This design was run with a modified .lib file in place of the original IHP SG13G2 PDK's. Gate delays, capacitances and power were changed (see the excerpt below), so these are not the results of the original IHP SG13G2. The PDK's .lef, .gds and wire RC files are unchanged.

==> src/rtl/gba_mem_pkg.sv <==
// ----------------------------------------------------------------------------
// gba_mem_pkg : shared region, access-size and WAITCNT definitions | Rev 1.0
// ----------------------------------------------------------------------------
`default_nettype none

package gba_mem_pkg;

  typedef enum logic [3:0] {
    REG_BIOS,
    REG_EWRAM,
    REG_IWRAM,
    REG_IO,
    REG_PAL,
    REG_VRAM,
    REG_OAM,
    REG_WS0,
    REG_WS1,
    REG_WS2,
    REG_SRAM,
    REG_UNMAPPED
  } mem_region_e;

  // Region base values of addr[27:24]; each WSx spans base and base+1
  localparam logic [3:0] BASE_BIOS  = 4'h0;
  localparam logic [3:0] BASE_EWRAM = 4'h2;
  localparam logic [3:0] BASE_IWRAM = 4'h3;
  localparam logic [3:0] BASE_IO    = 4'h4;
  localparam logic [3:0] BASE_PAL   = 4'h5;
  localparam logic [3:0] BASE_VRAM  = 4'h6;
  localparam logic [3:0] BASE_OAM   = 4'h7;
  localparam logic [3:0] BASE_WS0   = 4'h8;
  localparam logic [3:0] BASE_WS1   = 4'hA;
  localparam logic [3:0] BASE_WS2   = 4'hC;
  localparam logic [3:0] BASE_SRAM  = 4'hE;

  localparam logic [1:0] MEM_SIZE_BYTE = 2'd0;
  localparam logic [1:0] MEM_SIZE_HALF = 2'd1;
  localparam logic [1:0] MEM_SIZE_WORD = 2'd2;
  localparam logic [1:0] MEM_SIZE_RSVD = 2'd3;

  localparam int WC_SRAM_LSB  = 0;
  localparam int WC_WS0_N_LSB = 2;
  localparam int WC_WS0_S     = 4;
  localparam int WC_WS1_N_LSB = 5;
  localparam int WC_WS1_S     = 7;
  localparam int WC_WS2_N_LSB = 8;
  localparam int WC_WS2_S     = 10;

  function automatic logic [4:0] n_waits(input logic [1:0] field);
    case (field)
      2'd0:    return 5'd4;
      2'd1:    return 5'd3;
      2'd2:    return 5'd2;
      default: return 5'd8;
    endcase
  endfunction

  // Reserved size advances like a word so the tracker stays well defined
  function automatic logic [31:0] size_bytes(input logic [1:0] size);
    case (size)
      MEM_SIZE_BYTE: return 32'd1;
      MEM_SIZE_HALF: return 32'd2;
      default:       return 32'd4;
    endcase
  endfunction

endpackage

`default_nettype wire

==> src/rtl/mem_region_decode.sv <==
// ----------------------------------------------------------------------------
// mem_region_decode : addr[27:24] -> memory region and ROM flag | Rev 1.0
// ----------------------------------------------------------------------------
`default_nettype none

module mem_region_decode
  import gba_mem_pkg::*;
(
  input  logic [3:0]  page,
  output mem_region_e region,
  output logic        rom_region
);

  always_comb begin
    region = REG_UNMAPPED;
    case (page)
      BASE_BIOS:             region = REG_BIOS;
      BASE_EWRAM:            region = REG_EWRAM;
      BASE_IWRAM:            region = REG_IWRAM;
      BASE_IO:               region = REG_IO;
      BASE_PAL:              region = REG_PAL;
      BASE_VRAM:             region = REG_VRAM;
      BASE_OAM:              region = REG_OAM;
      BASE_WS0, 4'h9:        region = REG_WS0;
      BASE_WS1, 4'hB:        region = REG_WS1;
      BASE_WS2, 4'hD:        region = REG_WS2;
      BASE_SRAM:             region = REG_SRAM;
      default:               region = REG_UNMAPPED;
    endcase
  end

  assign rom_region = (region == REG_WS0) || (region == REG_WS1) || (region == REG_WS2);

endmodule

`default_nettype wire

==> src/rtl/mem_waitstate_ctrl.sv <==
// ----------------------------------------------------------------------------
// mem_waitstate_ctrl : CPU bus wait-state insertion and abort flag | Rev 1.0
// ----------------------------------------------------------------------------
`default_nettype none

module mem_waitstate_ctrl
  import gba_mem_pkg::*;
(
  input  logic        clk,
  input  logic        rst_n,
  input  logic [31:0] addr,
  input  logic [1:0]  size,
  input  logic        write,
  input  logic        valid,
  input  logic        cfg_we,
  input  logic [15:0] cfg_wdata,
  output logic        pause,
  output logic        abort,
  output logic [15:0] waitcnt
);

  localparam logic [0:0] ST_IDLE = 1'b0;
  localparam logic [0:0] ST_WAIT = 1'b1;

  logic [0:0]  r_state;
  logic [4:0]  r_cnt;
  logic [15:0] r_waitcnt;
  logic [31:0] r_prev_addr;
  logic [1:0]  r_prev_size;
  mem_region_e r_prev_region;
  logic        r_abort;

  mem_region_e w_region;
  logic        w_rom;
  logic [15:0] w_wc;
  logic        w_accept;
  logic        w_seq;
  logic        w_illegal;
  logic [4:0]  w_n;
  logic [4:0]  w_s;
  logic [4:0]  w_wait;

  mem_region_decode u_decode (
    .page       (addr[27:24]),
    .region     (w_region),
    .rom_region (w_rom)
  );

  // A same-cycle config write is already visible to the access it accompanies
  assign w_wc      = cfg_we ? cfg_wdata : r_waitcnt;
  assign w_accept  = valid && (r_state == ST_IDLE);
  assign w_seq     = w_rom && (w_region == r_prev_region)
                     && (addr == r_prev_addr + size_bytes(r_prev_size));
  assign w_illegal = (write && (w_rom || (w_region == REG_BIOS)))
                     || (size == MEM_SIZE_RSVD);

  always_comb begin
    w_n = 5'd0;
    w_s = 5'd0;
    case (w_region)
      REG_WS0: begin
        w_n = n_waits(w_wc[WC_WS0_N_LSB +: 2]);
        w_s = w_wc[WC_WS0_S] ? 5'd1 : 5'd2;
      end
      REG_WS1: begin
        w_n = n_waits(w_wc[WC_WS1_N_LSB +: 2]);
        w_s = w_wc[WC_WS1_S] ? 5'd1 : 5'd4;
      end
      REG_WS2: begin
        w_n = n_waits(w_wc[WC_WS2_N_LSB +: 2]);
        w_s = w_wc[WC_WS2_S] ? 5'd1 : 5'd8;
      end
      default: begin
        w_n = 5'd0;
        w_s = 5'd0;
      end
    endcase
  end

  // Word accesses on the 16-bit ROM bus need a second, always sequential, half
  always_comb begin
    w_wait = 5'd0;
    case (w_region)
      REG_EWRAM: w_wait = (size == MEM_SIZE_WORD) ? 5'd4 : 5'd2;
      REG_SRAM:  w_wait = n_waits(w_wc[WC_SRAM_LSB +: 2]);
      REG_WS0, REG_WS1, REG_WS2:
        w_wait = (w_seq ? w_s : w_n) + ((size == MEM_SIZE_WORD) ? w_s : 5'd0);
      default:   w_wait = 5'd0;
    endcase
  end

  always_ff @(posedge clk or negedge rst_n) begin
    if (!rst_n) begin
      r_state       <= ST_IDLE;
      r_cnt         <= 5'd0;
      r_waitcnt     <= 16'h0000;
      r_prev_addr   <= 32'hFFFF_FFFF;
      r_prev_size   <= MEM_SIZE_BYTE;
      r_prev_region <= REG_UNMAPPED;
      r_abort       <= 1'b0;
    end else begin
      if (cfg_we) begin
        r_waitcnt <= cfg_wdata;
      end
      r_abort <= w_accept && w_illegal;
      if (r_state == ST_IDLE) begin
        if (w_accept) begin
          r_prev_addr   <= addr;
          r_prev_size   <= size;
          r_prev_region <= w_region;
          if (w_wait != 5'd0) begin
            r_state <= ST_WAIT;
            r_cnt   <= w_wait;
          end
        end
      end else begin
        if (r_cnt == 5'd1) begin
          r_state <= ST_IDLE;
          r_cnt   <= 5'd0;
        end else begin
          r_cnt <= r_cnt - 5'd1;
        end
      end
    end
  end

`ifndef SYNTHESIS
  always_ff @(posedge clk) begin
    if (rst_n && w_accept && (w_region == REG_UNMAPPED)) begin
      $warning("mem_waitstate_ctrl: access to unmapped address %08h", addr);
    end
  end
`endif

  assign pause   = (r_state == ST_WAIT);
  assign abort   = r_abort;
  assign waitcnt = r_waitcnt;

endmodule

`default_nettype wire

==> config.mk <==
export PLATFORM = ihp-sg13g2
export DESIGN_NAME = mem_waitstate_ctrl
export DESIGN_NICKNAME = d
export VERILOG_FILES = /design/src/rtl/gba_mem_pkg.sv /design/src/rtl/mem_region_decode.sv /design/src/rtl/mem_waitstate_ctrl.sv
export SDC_FILE = /design/constraint.sdc
export NUM_CORES = 1
export LEC_CHECK = 0
export ABC_CLOCK_PERIOD_IN_PS = 1200
export BUFFER_PORTS_ARGS = -buffer_cell sg13g2_buf_2
export CORE_UTILIZATION = 42
export DETAILED_ROUTE_END_ITERATION = 10
export HOLD_SLACK_MARGIN = 0.08
export LIB_FILES = /design/modified/sg13g2_stdcell_typ_1p20V_25C.lib
export PLACE_DENSITY = 0.72
export SYNTH_ARGS = -nofsm -noshare
export SYNTH_HDL_FRONTEND = slang
export SYNTH_HIERARCHICAL = 1
export SYNTH_SLANG_ARGS = --single-unit
==> constraint.sdc <==
create_clock -name clk -period 1.2 [get_ports clk]
set_clock_uncertainty 0.05 [all_clocks]
set_input_delay 0.18 -clock clk [delete_from_list [all_inputs] [get_ports clk]]
set_output_delay 0.18 -clock clk [all_outputs]
set_load 0.03 [all_outputs]
==> ihp-sg13g2_excerpts/config.mk <==
# Excerpt of ihp-sg13g2/config.mk
# A value set with ?= is a default, which the design's own settings replace.
export DONT_USE_CELLS += \
sg13g2_lgcp_1 \
sg13g2_sighold \
sg13g2_slgcp_1 \
sg13g2_dfrbp_2
export IO_PLACER_V ?= Metal2
export IO_PLACER_H ?= Metal3
export CORE_MARGIN ?= 17.5
export PLACE_DENSITY ?= 0.65
export MIN_ROUTING_LAYER    ?= Metal2
export MAX_ROUTING_LAYER    ?= Metal5
==> ihp-sg13g2_excerpts/tech.lef <==
# Excerpt of ihp-sg13g2/lef/sg13g2_tech.lef
LAYER Metal2
  TYPE ROUTING ;
  DIRECTION VERTICAL ;
  PITCH 0.48 ;
  WIDTH 0.20 ;
END Metal2
LAYER Metal3
  TYPE ROUTING ;
  DIRECTION HORIZONTAL ;
  PITCH 0.42 ;
  WIDTH 0.20 ;
END Metal3
LAYER Metal4
  TYPE ROUTING ;
  DIRECTION VERTICAL ;
  PITCH 0.48 ;
  WIDTH 0.20 ;
END Metal4
LAYER Metal5
  TYPE ROUTING ;
  DIRECTION HORIZONTAL ;
  PITCH 0.42 ;
  WIDTH 0.20 ;
END Metal5
# Excerpt of ihp-sg13g2/lef/sg13g2_stdcell.lef
SITE CoreSite
  CLASS CORE ;
  SIZE 0.48 BY 3.78 ;
END CoreSite
==> ihp-sg13g2_excerpts/setRC.tcl <==
# Excerpt of ihp-sg13g2/setRC.tcl
# Resistance in kohm and capacitance in pF, per um of wire. Final timing uses extracted values instead.
set_layer_rc -layer Metal2 -resistance 2.53519E-03 -capacitance 1.69121E-04
set_layer_rc -layer Metal3 -resistance 1.54329E-03 -capacitance 1.82832E-04
set_layer_rc -layer Metal4 -resistance 6.31424E-04 -capacitance 1.66454E-04
set_layer_rc -layer Metal5 -resistance 6.84051E-04 -capacitance 8.57431E-05
set_wire_rc -signal -resistance 2.07259E-03 -capacitance 1.73072E-04
set_wire_rc -clock -resistance 2.48603E-03 -capacitance 1.44812E-04
==> ihp-sg13g2_excerpts/modified/cells.lib <==
/* Modified .lib (not the original IHP SG13G2 values) */
/* Excerpt of the modified library that the flow read. Cells: for some kinds of gate, the type with
   the most total area after synthesis. It also covers part of the worst setup path after layout.
   Delay tables are given for some arcs of that path, cut to the rows and columns near its slews and
   loads. Of an arc's conditions, only those that set its delay on the path are kept. The other
   tables are samples, cut to their first index points. Everything else is left out. */
/* /design/modified/sg13g2_stdcell_typ_1p20V_25C.lib (modified) */
library (sg13g2_stdcell_typ_1p20V_25C) {
  delay_model : table_lookup;
  capacitive_load_unit (1,pf);
  leakage_power_unit : "1pW";
  time_unit : "1ns";
  voltage_unit : "1V";
  nom_voltage : 1.2;
  power_lut_template (POWER_7x7ds1) {
    variable_1 : input_transition_time;
    variable_2 : total_output_net_capacitance;
  }
  lu_table_template (TIMING_DELAY_7x7ds1) {
    variable_1 : input_net_transition;
    variable_2 : total_output_net_capacitance;
  }
  power_lut_template (passive_POWER_7x1ds1) {
    variable_1 : input_transition_time;
  }
  cell (sg13g2_a21o_1) {
    area : 12.7008;
    pin (X) {
      direction : "output";
      function : "((A1*A2)+B1)";
      max_capacitance : 0.3;
      timing () {
        related_pin : "B1";
        timing_sense : positive_unate;
        timing_type : combinational;
        when : "(A1 * !A2)";
        cell_fall (TIMING_DELAY_7x7ds1) {
          index_1 ("0.0186, 0.0966");
          index_2 ("0.001, 0.0234");
          values ( \
            "0.0504785, 0.0866617", \
            "0.068628, 0.10502" \
          );
        }
      }
    }
    pin (A1) {
      direction : "input";
      capacitance : 0.00225559;
      rise_capacitance : 0.00224928;
      fall_capacitance : 0.00226191;
    }
    pin (A2) {
      direction : "input";
      capacitance : 0.00233009;
      rise_capacitance : 0.00236665;
      fall_capacitance : 0.00229352;
    }
    pin (B1) {
      direction : "input";
      capacitance : 0.00218425;
      rise_capacitance : 0.00223765;
      fall_capacitance : 0.00213087;
    }
  }
  cell (sg13g2_a221oi_1) {
    area : 14.5152;
    cell_leakage_power : 220.998;
    pin (Y) {
      direction : "output";
      function : "!((A1*A2)+(B1*B2)+C1)";
      max_capacitance : 0.3;
    }
    pin (A1) {
      direction : "input";
      capacitance : 0.00246224;
      rise_capacitance : 0.00244124;
      fall_capacitance : 0.00248324;
    }
    pin (A2) {
      direction : "input";
      capacitance : 0.00249205;
      rise_capacitance : 0.00253213;
      fall_capacitance : 0.00245198;
    }
    pin (B1) {
      direction : "input";
      capacitance : 0.00242736;
      rise_capacitance : 0.00242045;
      fall_capacitance : 0.00243427;
    }
    pin (B2) {
      direction : "input";
      capacitance : 0.00250709;
      rise_capacitance : 0.00256076;
      fall_capacitance : 0.00245343;
    }
    pin (C1) {
      direction : "input";
      capacitance : 0.0023704;
      rise_capacitance : 0.0024347;
      fall_capacitance : 0.0023061;
    }
  }
  cell (sg13g2_and3_1) {
    area : 12.7008;
    cell_leakage_power : 290.391;
    pin (X) {
      direction : "output";
      function : "(A*B*C)";
      max_capacitance : 0.3;
    }
    pin (A) {
      direction : "input";
      capacitance : 0.00167358;
      rise_capacitance : 0.00166888;
      fall_capacitance : 0.00167827;
    }
    pin (B) {
      direction : "input";
      capacitance : 0.00165951;
      rise_capacitance : 0.00168731;
      fall_capacitance : 0.00163171;
    }
    pin (C) {
      direction : "input";
      capacitance : 0.00166484;
      rise_capacitance : 0.00170056;
      fall_capacitance : 0.00162911;
    }
  }
  cell (sg13g2_and4_1) {
    area : 14.5152;
    pin (X) {
      direction : "output";
      function : "(A*B*C*D)";
      max_capacitance : 0.3;
      timing () {
        related_pin : "A";
        timing_sense : positive_unate;
        timing_type : combinational;
        cell_rise (TIMING_DELAY_7x7ds1) {
          index_1 ("0.0186, 0.0966, 0.174");
          index_2 ("0.001, 0.0234");
          values ( \
            "0.0933021, 0.161253", \
            "0.117965, 0.186479", \
            "0.138108, 0.207374" \
          );
        }
      }
    }
    pin (A) {
      direction : "input";
      capacitance : 0.00156405;
      rise_capacitance : 0.00155522;
      fall_capacitance : 0.00157287;
    }
    pin (B) {
      direction : "input";
      capacitance : 0.00164722;
      rise_capacitance : 0.00166997;
      fall_capacitance : 0.00162446;
    }
    pin (C) {
      direction : "input";
      capacitance : 0.00164419;
      rise_capacitance : 0.00167308;
      fall_capacitance : 0.00161529;
    }
    pin (D) {
      direction : "input";
      capacitance : 0.00164944;
      rise_capacitance : 0.00168456;
      fall_capacitance : 0.00161431;
    }
  }
  cell (sg13g2_buf_1) {
    area : 7.2576;
    cell_leakage_power : 236.078;
    pin (X) {
      direction : "output";
      function : "A";
      max_capacitance : 0.3;
    }
    pin (A) {
      direction : "input";
      capacitance : 0.00208232;
      rise_capacitance : 0.00210931;
      fall_capacitance : 0.00205533;
    }
  }
  cell (sg13g2_buf_4) {
    area : 14.5152;
    pin (X) {
      direction : "output";
      function : "A";
      max_capacitance : 1.2;
      timing () {
        related_pin : "A";
        timing_sense : positive_unate;
        timing_type : combinational;
        cell_fall (TIMING_DELAY_7x7ds1) {
          index_1 ("0.0186, 0.0966");
          index_2 ("0.001, 0.0936");
          values ( \
            "0.0455846, 0.0924516", \
            "0.0728869, 0.12049" \
          );
        }
      }
    }
    pin (A) {
      direction : "input";
      capacitance : 0.00340598;
      rise_capacitance : 0.00355046;
      fall_capacitance : 0.0032615;
    }
  }
  cell (sg13g2_dfrbpq_1) {
    area : 48.9888;
    cell_leakage_power : 566.673;
    pin (Q) {
      direction : "output";
      function : "IQ";
      max_capacitance : 0.3;
      timing () {
        related_pin : "CLK";
        timing_sense : non_unate;
        timing_type : rising_edge;
        cell_rise (TIMING_DELAY_7x7ds1) {
          index_1 ("0.0186, 0.0966, 0.174");
          index_2 ("0.001, 0.0234");
          values ( \
            "0.0875347, 0.124071", \
            "0.108574, 0.145433", \
            "0.122949, 0.15974" \
          );
        }
      }
    }
    pin (CLK) {
      direction : "input";
      capacitance : 0.00188338;
      rise_capacitance : 0.00201916;
      fall_capacitance : 0.00172498;
      internal_power () {
        rise_power (passive_POWER_7x1ds1) {
          index_1 ("0.0186, 0.0966");
          values ( \
            "0.00817463, 0.00788877" \
          );
        }
      }
    }
    pin (D) {
      direction : "input";
      capacitance : 0.000965342;
      rise_capacitance : 0.00095848;
      fall_capacitance : 0.00097221;
    }
    pin (RESET_B) {
      direction : "input";
      capacitance : 0.00345893;
      rise_capacitance : 0.00346568;
      fall_capacitance : 0.0034533;
    }
    ff (IQ,IQN) {
      clear : "RESET_B'";
      clocked_on : "CLK";
      next_state : "D";
    }
  }
  cell (sg13g2_inv_1) {
    area : 5.4432;
    cell_leakage_power : 103.955;
    pin (Y) {
      direction : "output";
      function : "!(A)";
      max_capacitance : 0.3;
      timing () {
        related_pin : "A";
        timing_sense : negative_unate;
        timing_type : combinational;
        cell_rise (TIMING_DELAY_7x7ds1) {
          index_1 ("0.0186, 0.0966");
          index_2 ("0.001, 0.0234, 0.039");
          values ( \
            "0.0143953, 0.0594278, 0.0896959", \
            "0.0278834, 0.0891653, 0.120639" \
          );
        }
      }
    }
    pin (A) {
      direction : "input";
      capacitance : 0.00194987;
      rise_capacitance : 0.00198506;
      fall_capacitance : 0.00191468;
    }
  }
  cell (sg13g2_mux2_1) {
    area : 18.144;
    cell_leakage_power : 300.534;
    pin (X) {
      direction : "output";
      function : "(!S*A0)+(S*A1)";
      max_capacitance : 0.3;
      timing () {
        related_pin : "A1";
        timing_sense : positive_unate;
        timing_type : combinational;
        cell_fall (TIMING_DELAY_7x7ds1) {
          index_1 ("0.0186, 0.0966");
          index_2 ("0.001, 0.0234");
          values ( \
            "0.0931138, 0.164897", \
            "0.123528, 0.19626" \
          );
        }
      }
      internal_power () {
        related_pin : "S";
        rise_power (POWER_7x7ds1) {
          index_1 ("0.0186, 0.0966");
          index_2 ("0.001, 0.0234, 0.039");
          values ( \
            "0.00490146, 0.00510698, 0.00512183", \
            "0.00485213, 0.00504723, 0.00507877" \
          );
        }
      }
    }
    pin (A0) {
      direction : "input";
      capacitance : 0.0025303;
      rise_capacitance : 0.00256894;
      fall_capacitance : 0.00249165;
    }
    pin (A1) {
      direction : "input";
      capacitance : 0.002625;
      rise_capacitance : 0.00266348;
      fall_capacitance : 0.00258651;
    }
    pin (S) {
      direction : "input";
      capacitance : 0.00459578;
      rise_capacitance : 0.0046379;
      fall_capacitance : 0.00455367;
    }
  }
  cell (sg13g2_nand2_1) {
    area : 7.2576;
    cell_leakage_power : 175.49;
    pin (Y) {
      direction : "output";
      function : "!(A*B)";
      max_capacitance : 0.3;
    }
    pin (A) {
      direction : "input";
      capacitance : 0.00277049;
      rise_capacitance : 0.00281053;
      fall_capacitance : 0.00273045;
    }
    pin (B) {
      direction : "input";
      capacitance : 0.002859;
      rise_capacitance : 0.00297219;
      fall_capacitance : 0.00274579;
    }
  }
  cell (sg13g2_nand4_1) {
    area : 10.8864;
    pin (Y) {
      direction : "output";
      function : "!(A*B*C*D)";
      max_capacitance : 0.3;
      timing () {
        related_pin : "C";
        timing_sense : negative_unate;
        timing_type : combinational;
        cell_fall (TIMING_DELAY_7x7ds1) {
          index_1 ("0.0186, 0.0966, 0.174");
          index_2 ("0.001, 0.0234, 0.039");
          values ( \
            "0.0498895, 0.161982, 0.239161", \
            "0.0660492, 0.180874, 0.258316", \
            "0.0773407, 0.197297, 0.275176" \
          );
        }
      }
    }
    pin (A) {
      direction : "input";
      capacitance : 0.00275619;
      rise_capacitance : 0.00278637;
      fall_capacitance : 0.002726;
    }
    pin (B) {
      direction : "input";
      capacitance : 0.00288993;
      rise_capacitance : 0.0029827;
      fall_capacitance : 0.00279714;
    }
    pin (C) {
      direction : "input";
      capacitance : 0.00290791;
      rise_capacitance : 0.00301288;
      fall_capacitance : 0.00280293;
    }
    pin (D) {
      direction : "input";
      capacitance : 0.00287937;
      rise_capacitance : 0.00299642;
      fall_capacitance : 0.00276232;
    }
  }
  cell (sg13g2_nor2_1) {
    area : 7.2576;
    cell_leakage_power : 172.481;
    pin (Y) {
      direction : "output";
      function : "!(A+B)";
      max_capacitance : 0.3;
    }
    pin (A) {
      direction : "input";
      capacitance : 0.0022197;
      rise_capacitance : 0.00219889;
      fall_capacitance : 0.0022405;
    }
    pin (B) {
      direction : "input";
      capacitance : 0.00213091;
      rise_capacitance : 0.00218472;
      fall_capacitance : 0.0020771;
    }
  }
  cell (sg13g2_nor4_2) {
    area : 21.7728;
    pin (Y) {
      direction : "output";
      function : "!(A+B+C+D)";
      max_capacitance : 0.6;
      timing () {
        related_pin : "B";
        timing_sense : negative_unate;
        timing_type : combinational;
        cell_rise (TIMING_DELAY_7x7ds1) {
          index_1 ("0.0186, 0.0966, 0.174");
          index_2 ("0.001, 0.0468");
          values ( \
            "0.0617132, 0.221101", \
            "0.0764278, 0.236587", \
            "0.0860047, 0.248902" \
          );
        }
      }
    }
    pin (A) {
      direction : "input";
      capacitance : 0.00420398;
      rise_capacitance : 0.00415542;
      fall_capacitance : 0.00425254;
    }
    pin (B) {
      direction : "input";
      capacitance : 0.00417353;
      rise_capacitance : 0.00416086;
      fall_capacitance : 0.00418619;
    }
    pin (C) {
      direction : "input";
      capacitance : 0.0041406;
      rise_capacitance : 0.00416111;
      fall_capacitance : 0.0041201;
    }
    pin (D) {
      direction : "input";
      capacitance : 0.0040398;
      rise_capacitance : 0.00417464;
      fall_capacitance : 0.00390496;
    }
  }
  cell (sg13g2_o21ai_1) {
    area : 9.072;
    cell_leakage_power : 307.735;
    pin (Y) {
      direction : "output";
      function : "!((A1+A2)*B1)";
      max_capacitance : 0.3;
      timing () {
        related_pin : "A1";
        timing_sense : negative_unate;
        timing_type : combinational;
        cell_rise (TIMING_DELAY_7x7ds1) {
          index_1 ("0.0186, 0.0966, 0.174");
          index_2 ("0.001, 0.0234, 0.039");
          values ( \
            "0.043447, 0.145358, 0.21514", \
            "0.0619764, 0.166421, 0.236387", \
            "0.0740246, 0.184447, 0.254669" \
          );
        }
      }
      internal_power () {
        related_pin : "B1";
        rise_power (POWER_7x7ds1) {
          index_1 ("0.0186, 0.0966");
          index_2 ("0.001, 0.0234");
          values ( \
            "0.00124282, 0.0016197", \
            "0.00113027, 0.00144649" \
          );
        }
      }
    }
    pin (A1) {
      direction : "input";
      capacitance : 0.00225894;
      rise_capacitance : 0.002321;
      fall_capacitance : 0.00219688;
    }
    pin (A2) {
      direction : "input";
      capacitance : 0.0022382;
      rise_capacitance : 0.00236345;
      fall_capacitance : 0.00211295;
    }
    pin (B1) {
      direction : "input";
      capacitance : 0.00215045;
      rise_capacitance : 0.00221075;
      fall_capacitance : 0.00209016;
    }
  }
  cell (sg13g2_or2_1) {
    area : 9.072;
    cell_leakage_power : 159.704;
    pin (X) {
      direction : "output";
      function : "(A+B)";
      max_capacitance : 0.3;
      timing () {
        related_pin : "B";
        timing_sense : positive_unate;
        timing_type : combinational;
        cell_fall (TIMING_DELAY_7x7ds1) {
          index_1 ("0.0186, 0.0966, 0.174");
          index_2 ("0.001, 0.0234");
          values ( \
            "0.0455886, 0.0799214", \
            "0.0625278, 0.0973191", \
            "0.0745418, 0.110136" \
          );
        }
      }
    }
    pin (A) {
      direction : "input";
      capacitance : 0.00190094;
      rise_capacitance : 0.00189366;
      fall_capacitance : 0.00190821;
    }
    pin (B) {
      direction : "input";
      capacitance : 0.00176878;
      rise_capacitance : 0.0018087;
      fall_capacitance : 0.00172886;
    }
  }
  cell (sg13g2_xnor2_1) {
    area : 14.5152;
    cell_leakage_power : 296.046;
    pin (Y) {
      direction : "output";
      function : "!(A^B)";
      max_capacitance : 0.3;
      timing () {
        related_pin : "A";
        timing_sense : non_unate;
        timing_type : combinational;
        cell_rise (TIMING_DELAY_7x7ds1) {
          index_1 ("0.0186, 0.0966");
          index_2 ("0.001, 0.0234");
          values ( \
            "0.0375333, 0.128626", \
            "0.0565371, 0.150822" \
          );
        }
      }
    }
    pin (A) {
      direction : "input";
      capacitance : 0.004385;
      rise_capacitance : 0.00441088;
      fall_capacitance : 0.00435911;
    }
    pin (B) {
      direction : "input";
      capacitance : 0.00396888;
      rise_capacitance : 0.0039855;
      fall_capacitance : 0.00395227;
    }
  }
}
(results with the modified .lib)
* Yosys cells after proc, flatten, opt, wreduce, memory -nomap -nowiden
Memory sizes are Yosys's and may differ from the RTL's. Cells that the tools add are included.
Word-level totals: memory bits (read-only) 64, output and inout port bits 18, memories kept 1, logic and storage cells 76, input bits 55, flip-flop bits (word level) 61
Memories:
- (no name shown) | depth 16, bits a word 4, rd ports 1, clocked after memory_dff 0, wr ports 0, RTL line mem_region_decode.sv:16 | case (page)
Operators by class: equality and inequality tests 19, add/sub/neg operators 3, reductions and logical operators 21, mux-type cells 23, bitwise operators 1
Operator list (number):
- one-hot mux 4 bit (3 select lines) | 5
- adder 32 bit | 1
- == test 32 bit | 1
- two-way mux 5 bit | 6
- one-hot mux 5 bit (3 select lines) | 2
- == test 2 bit (second input constant) | 6
- == test 4 bit (second input constant) | 3
- two-way mux 11 bit | 1
- == test 2 x 1 -> 1 bit (second input constant) | 5
- zero test 2 bit | 5
- two-way mux 3 bit | 2
- one-hot mux 3 bit (2 select lines) | 1
- adder 5 bit | 1
- == test 5 x 1 -> 1 bit (second input constant) | 1
- logical AND 1 bit | 5
- nonzero test 5 bit | 1
- subtractor 5 x 1 -> 5 bit (second input constant) | 1
- == test 4 x 1 -> 1 bit (second input constant) | 1
- == test 4 x 3 -> 1 bit (second input constant) | 1
- == test 4 bit | 1
- zero test 4 bit | 1
- logical OR 1 bit | 4
- two-way mux 1 bit | 4
- two-way mux 4 bit | 1
- other kinds (5) | 7

* Longest topological paths before layout
An unclocked memory read counts as a cell.
depth in word-level cells 13, depth in mapped cells 14, depth with buffers taken out 13

* Modules after synthesis
Netlist, hierarchy kept.
Modules (own cells, without submodules):
- mem_waitstate_ctrl | instances 1, sequential area each 2988.3 um^2, cells each 456, area each 7148.4 um^2
- mem_region_decode | instances 1, sequential area each 0.0 um^2, cells each 18, area each 177.8 um^2

* Least setup slack after synthesis
OpenSTA, ideal clock, no wires.
path type input to register, start point input addr[24], end point register r_cnt[3], arrival 1.144 ns, path slack -0.059 ns, stages 14, setup time 0.064 ns, data required time 1.086 ns, path buffers 2, path through inv_4 -> mux2_1 -> a22oi_1 -> buf_1 -> xnor2_1 -> nor4_1 -> nand4_1 -> nor4_2 -> and4_1 -> nand4_1 -> buf_4 -> mux2_1 -> a21oi_1 -> a21o_1
Between the ends: cells in the longest elaborated chain, start to end 12, elaborated cells between the ends (all ways) 25, classes of those cells 1 x add/sub; 7 x eq/ne; 8 x mux; 8 x reduce/logical; 1 x memory
RTL lines:
- start, declared | RTL line mem_waitstate_ctrl.sv:11 | input logic [31:0] addr,
- memory read (16 x 4 bit) *
- via w_region[0] | RTL line mem_waitstate_ctrl.sv:33 | mem_region_e w_region;
- == test 4 x 3 -> 1 bit / == test 4 bit (equally long branches) | RTL line mem_region_decode.sv:32, mem_waitstate_ctrl.sv:60, mem_waitstate_ctrl.sv:83
- logical OR 1 bit (2 in a row) | RTL line mem_region_decode.sv:32 | assign rom_region = (region == REG_WS0) || (region == REG_WS1) || (region == REG_WS2);
- logical AND 1 bit | RTL line mem_waitstate_ctrl.sv:52 | assign w_seq = w_rom && (w_region == r_prev_region)
- logical AND 1 bit | RTL line mem_waitstate_ctrl.sv:53 | && (addr == r_prev_addr + size_bytes(r_prev_size));
- two-way mux 5 bit | RTL line mem_waitstate_ctrl.sv:87 | w_wait = (w_seq ? w_s : w_n) + ((size == MEM_SIZE_WORD) ? w_s : 5'd0);
- adder 5 bit | RTL line mem_waitstate_ctrl.sv:87
- one-hot mux 5 bit (3 select lines) * | RTL line mem_waitstate_ctrl.sv:83 | case (w_region)
- nonzero test 5 bit / two-way mux 5 bit (equally long branches) | RTL line mem_waitstate_ctrl.sv:111 | if (w_wait != 5'd0) begin
- nonzero test 2 bit (no source line) / two-way mux 5 bit (equally long branches)
- AND reduction 2 bit (no source line) / two-way mux 5 bit (equally long branches)
- end signal, assigned | RTL line mem_waitstate_ctrl.sv:113 | r_cnt <= w_wait;
- end signal, assigned | RTL line mem_waitstate_ctrl.sv:121 | r_cnt <= r_cnt - 5'd1;
- end, declared | RTL line mem_waitstate_ctrl.sv:26 | logic [4:0] r_cnt;
Mark *: on every way through the listed nets, which the timed path passes. The rest lies on a longest branch. The select of a mux whose other input is x is not followed. A chain may end at the register's enable or synchronous reset.

* Worst setup path after layout
start point input addr[4], end point register r_cnt[3]
Between the ends: cells in the longest elaborated chain, start to end 8, elaborated cells between the ends (all ways) 11, classes of those cells 1 x add/sub; 1 x eq/ne; 5 x mux; 4 x reduce/logical
RTL lines (RTL line):
- == test 32 bit * | mem_waitstate_ctrl.sv:53
- logical AND 1 bit * | mem_waitstate_ctrl.sv:53
- two-way mux 5 bit * | mem_waitstate_ctrl.sv:87
- adder 5 bit * | mem_waitstate_ctrl.sv:87
- one-hot mux 5 bit (3 select lines) * | mem_waitstate_ctrl.sv:83
- nonzero test 5 bit / two-way mux 5 bit (equally long branches) | mem_waitstate_ctrl.sv:111
- nonzero test 2 bit (no source line) / two-way mux 5 bit (equally long branches)
- AND reduction 2 bit (no source line) / two-way mux 5 bit (equally long branches)
Mark *: on every way between the ends. The rest lies on a longest branch, timed or not. The select of a mux whose other input is x is not followed.

* Use of the excerpt's cells after synthesis
Cells by type:
- dfrbpq_1 | number 61, total area 2988.3 um^2
- o21ai_1 | number 55, total area 499.0 um^2
- mux2_1 | number 26, total area 471.7 um^2
- xnor2_1 | number 29, total area 420.9 um^2
- nand2_1 | number 51, total area 370.1 um^2
- nor2_1 | number 33, total area 239.5 um^2
- a221oi_1 | number 13, total area 188.7 um^2
- buf_1 | number 23, total area 166.9 um^2
- nor4_2 | number 6, total area 130.6 um^2
- or2_1 | number 10, total area 90.7 um^2
- inv_1 | number 12, total area 65.3 um^2
- a21o_1 | number 5, total area 63.5 um^2
- and3_1 | number 4, total area 50.8 um^2
- and4_1 | number 3, total area 43.5 um^2
- nand4_1 | number 4, total area 43.5 um^2
- buf_4 | number 2, total area 29.0 um^2
- types not in the excerpt (19) | number 137, total area 1463.8 um^2
- all cells | number 474, total area 7326.1 um^2

* Slew, load and delay along the final worst setup path
Extracted parasitics: loads include the wires, and delays are computed at the effective capacitance, not at the whole load.
Start of the path: path type input to register, arrival at the input port 0.1800 ns
Arcs:
- dlygate4sd3_1 | pins A -> X, transitions fall -> fall, input wire delay 0.0000 ns, input slew 0.0000 ns, output load 0.0035 pF, cell delay 0.2608 ns, arrival at the output 0.4409 ns
- buf_2 | pins A -> X, transitions fall -> fall, input wire delay 0.0000 ns, input slew 0.0279 ns, output load 0.0144 pF, cell delay 0.0608 ns, arrival at the output 0.5017 ns
- or2_1 | pins B -> X, transitions fall -> fall, input wire delay 0.0002 ns, input slew 0.0250 ns, output load 0.0038 pF, cell delay 0.0514 ns, arrival at the output 0.5532 ns
- mux2_1 | pins A1 -> X, transitions fall -> fall, input wire delay 0.0000 ns, input slew 0.0158 ns, output load 0.0036 pF, cell delay 0.1004 ns, arrival at the output 0.6537 ns
- nor4_1 | pins D -> Y, transitions fall -> rise, input wire delay 0.0000 ns, input slew 0.0348 ns, output load 0.0033 pF, cell delay 0.0602 ns, arrival at the output 0.7140 ns
- a22oi_1 | pins A2 -> Y, transitions rise -> fall, input wire delay 0.0000 ns, input slew 0.0694 ns, output load 0.0094 pF, cell delay 0.0589 ns, arrival at the output 0.7729 ns
- nor4_2 | pins B -> Y, transitions fall -> rise, input wire delay 0.0002 ns, input slew 0.0449 ns, output load 0.0033 pF, cell delay 0.0748 ns, arrival at the output 0.8479 ns
- and4_1 | pins A -> X, transitions rise -> rise, input wire delay 0.0000 ns, input slew 0.0551 ns, output load 0.0076 pF, cell delay 0.1249 ns, arrival at the output 0.9728 ns
- nand4_1 | pins C -> Y, transitions rise -> fall, input wire delay 0.0001 ns, input slew 0.0448 ns, output load 0.0050 pF, cell delay 0.0753 ns, arrival at the output 1.0482 ns
- buf_4 | pins A -> X, transitions fall -> fall, input wire delay 0.0001 ns, input slew 0.0656 ns, output load 0.0173 pF, cell delay 0.0703 ns, arrival at the output 1.1186 ns
- mux2_1 | pins S -> X, transitions fall -> rise, input wire delay 0.0001 ns, input slew 0.0211 ns, output load 0.0050 pF, cell delay 0.1239 ns, arrival at the output 1.2426 ns
- a21oi_1 | pins B1 -> Y, transitions rise -> fall, input wire delay 0.0000 ns, input slew 0.0388 ns, output load 0.0033 pF, cell delay 0.0190 ns, arrival at the output 1.2616 ns
- a21o_1 | pins B1 -> X, transitions fall -> fall, input wire delay 0.0000 ns, input slew 0.0238 ns, output load 0.0017 pF, cell delay 0.0528 ns, arrival at the output 1.3145 ns
End of the path: arrival 1.3145 ns, data required time 1.3118 ns, path slack -0.0027 ns

(results with the modified .lib)
==> results.yml <==
power_and_ir_drop:
  irDropWorstVdd_uv: 6160
  internal_power_w: 0.00426
  clock_power_share_pct: 18.6
  power_w: 0.00639
  switching_share_pct: 33.4
  switchingPower_w: 0.00213
  p_leak_nw: 696
  pwr-share-seq_pct: 49.6
  power_density_mw_per_mm2: 668
  comb_power_share_pct: 31.7
critical_path:
  crit_type: "input pin to register"
  cp_slowest_cell: "dlygate4sd3_1"
  startpoint: "addr[4]"
  critical_path_arrival_ns: 1.31
  crit_end: "r_cnt[3]"
  r2r_start: "r_prev_addr[13]"
  cp_max_fo: 5
  endpoint_kind: "register"
  r2r-end: "r_cnt[3]"
  critical-path-max-stage-delay_ns: 0.26
  critPathLaunchType: "input pin"
  cpMostUsedCell: "mux2_1"
  crit_required_ns: 1.31
  path_cells: "dlygate4sd3_1, buf_2, or2_1, mux2_1, nor4_1, a22oi_1, nor4_2, and4_1, nand4_1, buf_4, mux2_1, a21oi_1, a21o_1"
  rrSetupSlack_ns: 0.03
  reg2reg_depth: 11
die:
  start_util_pct: 43.3
  io-pin-count: 73
  die_h_um: 167
  fp-row-count: 34
  die_w_um: 167
  dieArea_sq_mm: 0.0279
  core_area_sq_mm: 0.0169
  n_tap_cell: 0
synthesis:
  synth-simple-area-share_pct: 26.3
  synth_area_per_cell_sq_um: 15.5
  ys_types: 35
  synth_fp_nets: 529
  yosysWarnings: 4
  synth_compound_area_share_pct: 13.6
  synth_comb_area_leader: "simple AND/OR/NAND/NOR gates"
  ys_seq_area_share_pct: 40.8
  ys_ff_latch: 61
  netlist_instances: 474
  synthMuxAreaShare_pct: 6.44
  ys_top_cells_by_area: "dfrbpq_1, o21ai_1, mux2_1"
  synth_ff_type: "dfrbpq_1"
  synth_xor_area_share_pct: 8.92
  yosys.area.top_type: "dfrbpq_1"
  synthesis.area_sq_mm: 0.00733
  synth_top_area_share_pct: 40.8
sta:
  setup_viol: 1
  rsz0062_at_grt: "true"
  timing.fmax_mhz: 831
  fin_ws_ns: -0.00268
  hold_slack_ns: 0.108
  finalMaxSlewViolations: 0
  slew-limit-headroom_pct: 93.6
  tightest_slew_ns: 0.160
  tns_ns: -0.00268
  fanout_violations: 1
  hold_violations: 0
  fin_crit_sh_pct: 100
  fin_crit_ns: 1.20
final_layout:
  layout_common_cells: "buf_1, buf_2, dfrbpq_1"
  fin_area_sq_mm: 0.00957
  antenna_cells: 0
  final_common_cell: "buf_1"
  drive_gt1_share_pct: 16.7
  area_growth_pct: 30.6
  fin_nets: 725
  fill_cells: 917
routing:
  wire_per_inst_um: 23.3
  post-route-drc-count: 0
  drtIter0Drc: 185
  vias_per_cell: 6.05
  ant_nets: 0
  drt_pass1_iterations: 5
  via_count: 4060
  routed_wirelength_um: 15600
cts:
  ctsHtreeMaxLevel: 4
  cts_tree: "done"
  clock_path_buffers: 2
  cts_buffers: 17
  cts.sinks: 61
  clk_pin_slew_ns: 0.02
  clk_latency_ns: 0.22
  clockRootBuffer: "buf_4"
run_status:
  violations: "fanout limit, setup timing"
  status: "finished, violations left"
global_routing:
  grt_usage_pct: 7.78
  grt_util_metal3_pct: 11.4
  grt_pass1_vias: 4023
  overflow: 0
  antenna_found_initial: 0
  use_metal2_pct: 20.8
  grt_pass1_wl_um: 25400
  grt_most_used_layer: "Metal2"
  grt_max_degree: 17
  use_metal4_pct: 0.0327
placed_design:
  dpl_cell_area_sq_mm: 0.00840
  io_buffer_count: 72
  dp_slack_ns: -0.177
  hpwlAfterDp_um: 12100
  routabilityCongestion: 0.532
hold_path:
  min_path_type: "register to register"
job:
  cap_violations: 0
area by class of cell:
type	instances	area (sq um)	area share, %
multi-input combinational	373	4060	42.4
inverter	13	76.2	0.797
sequential	61	2990	31.2
timing repair buffer	204	2030	21.3
clock buffer	17	392	4.10
clock inverter	3	16.3	0.171
registers in the layout, summed over array words and instances, names as in the netlist:
| register | cells |
|---|---|
| r_prev_size | 2 |
| waitcnt | 16 |
| pause | 1 |
| r_cnt | 5 |
| abort | 1 |
| r_prev_addr | 32 |
| r_prev_region | 4 |
per-stage QoR:
stage               utilization [%]  cells
floorplan                         -    474
global placement               49.7    602
detailed placement             49.7    602
CTS                            56.2    665
global route                   56.6    671
finish                         56.6    671
power by group through the flow:
stage / combinational (W) / clock [W] / sequential [W]
floorplan: 0.00125 / 0 / 0.00317
global placement: 0.00184 / 0 / 0.00316
detailed placement: 0.00193 / 0 / 0.00318
CTS: 0.00200 / 0.00123 / 0.00318
global route: 0.00233 / 0.00132 / 0.00325
finish: 0.00203 / 0.00119 / 0.00317
per-layer routing:
metal	share of wire [%]	routed length [um]	vias up
Metal1	-	-	2120
Metal2	54	8450	1828
Metal3	42	6540	112
Metal4	3.9	614	0
Metal5	0	0	-
synth_stat cells (3+ instances only):
library cell and count:
nand3b_1 11, a21o_1 5, and3_1 4, a22oi_1 11, buf_1 23, inv_1 12
nor3_1 15, nand3_1 16, or3_1 5, and2_1 4, o21ai_1 55, nor3_2 3
mux2_1 26, nand2b_1 16, nand2_1 51, xnor2_1 29, or2_1 10, a221oi_1 13
xor2_1 16, a21oi_1 14, and4_1 3, nor2_1 33, nor2b_1 7, dfrbpq_1 61
nor4_2 6, nor4_1 10, nand4_1 4
kinds of logic (layout without fill, tap and decap cells):
logic type,after synthesis,count (layout)
simple gates,204,204
compound gates,98,98
buf+inv,40,237
flops,61,61
mux,26,26
xor+xnor,45,45
repair_timing:
item | CTS | global route
setup buffers | 1 | 5
cloned | 0 | 0
pin swaps | 1 | 13
hold endpoints to repair | 43 | 1
endpoints found under the setup margin | 3 | 5
gates resized for setup | 0 | 2
hold buffers | 42 | 1
worst min-delay path by stage:
stage                     slack [ns]  cells past startpoint       startpoint              end
after global routing            0.10                      2     cfg_wdata[8]       waitcnt[8]
final                           0.11                      2  r_prev_addr[31]  r_prev_addr[31]
after global placement          0.10                      2  r_prev_addr[31]  r_prev_addr[31]
after floorplan                 0.09                      2  r_prev_addr[31]  r_prev_addr[31]
after detailed placement        0.11                      2  r_prev_addr[31]  r_prev_addr[31]
after CTS                       0.08                      3         addr[27]  r_prev_addr[27]
worst max-delay path: cells and delay by family:
family / cells / cell delay, ns
buffers and inverters: 3 / 0.39
AND/OR/NAND/NOR: 5 / 0.38
multiplexers: 2 / 0.22
AO/OA/AOI/OAI: 3 / 0.13
Power figures use the tool's default switching activity.
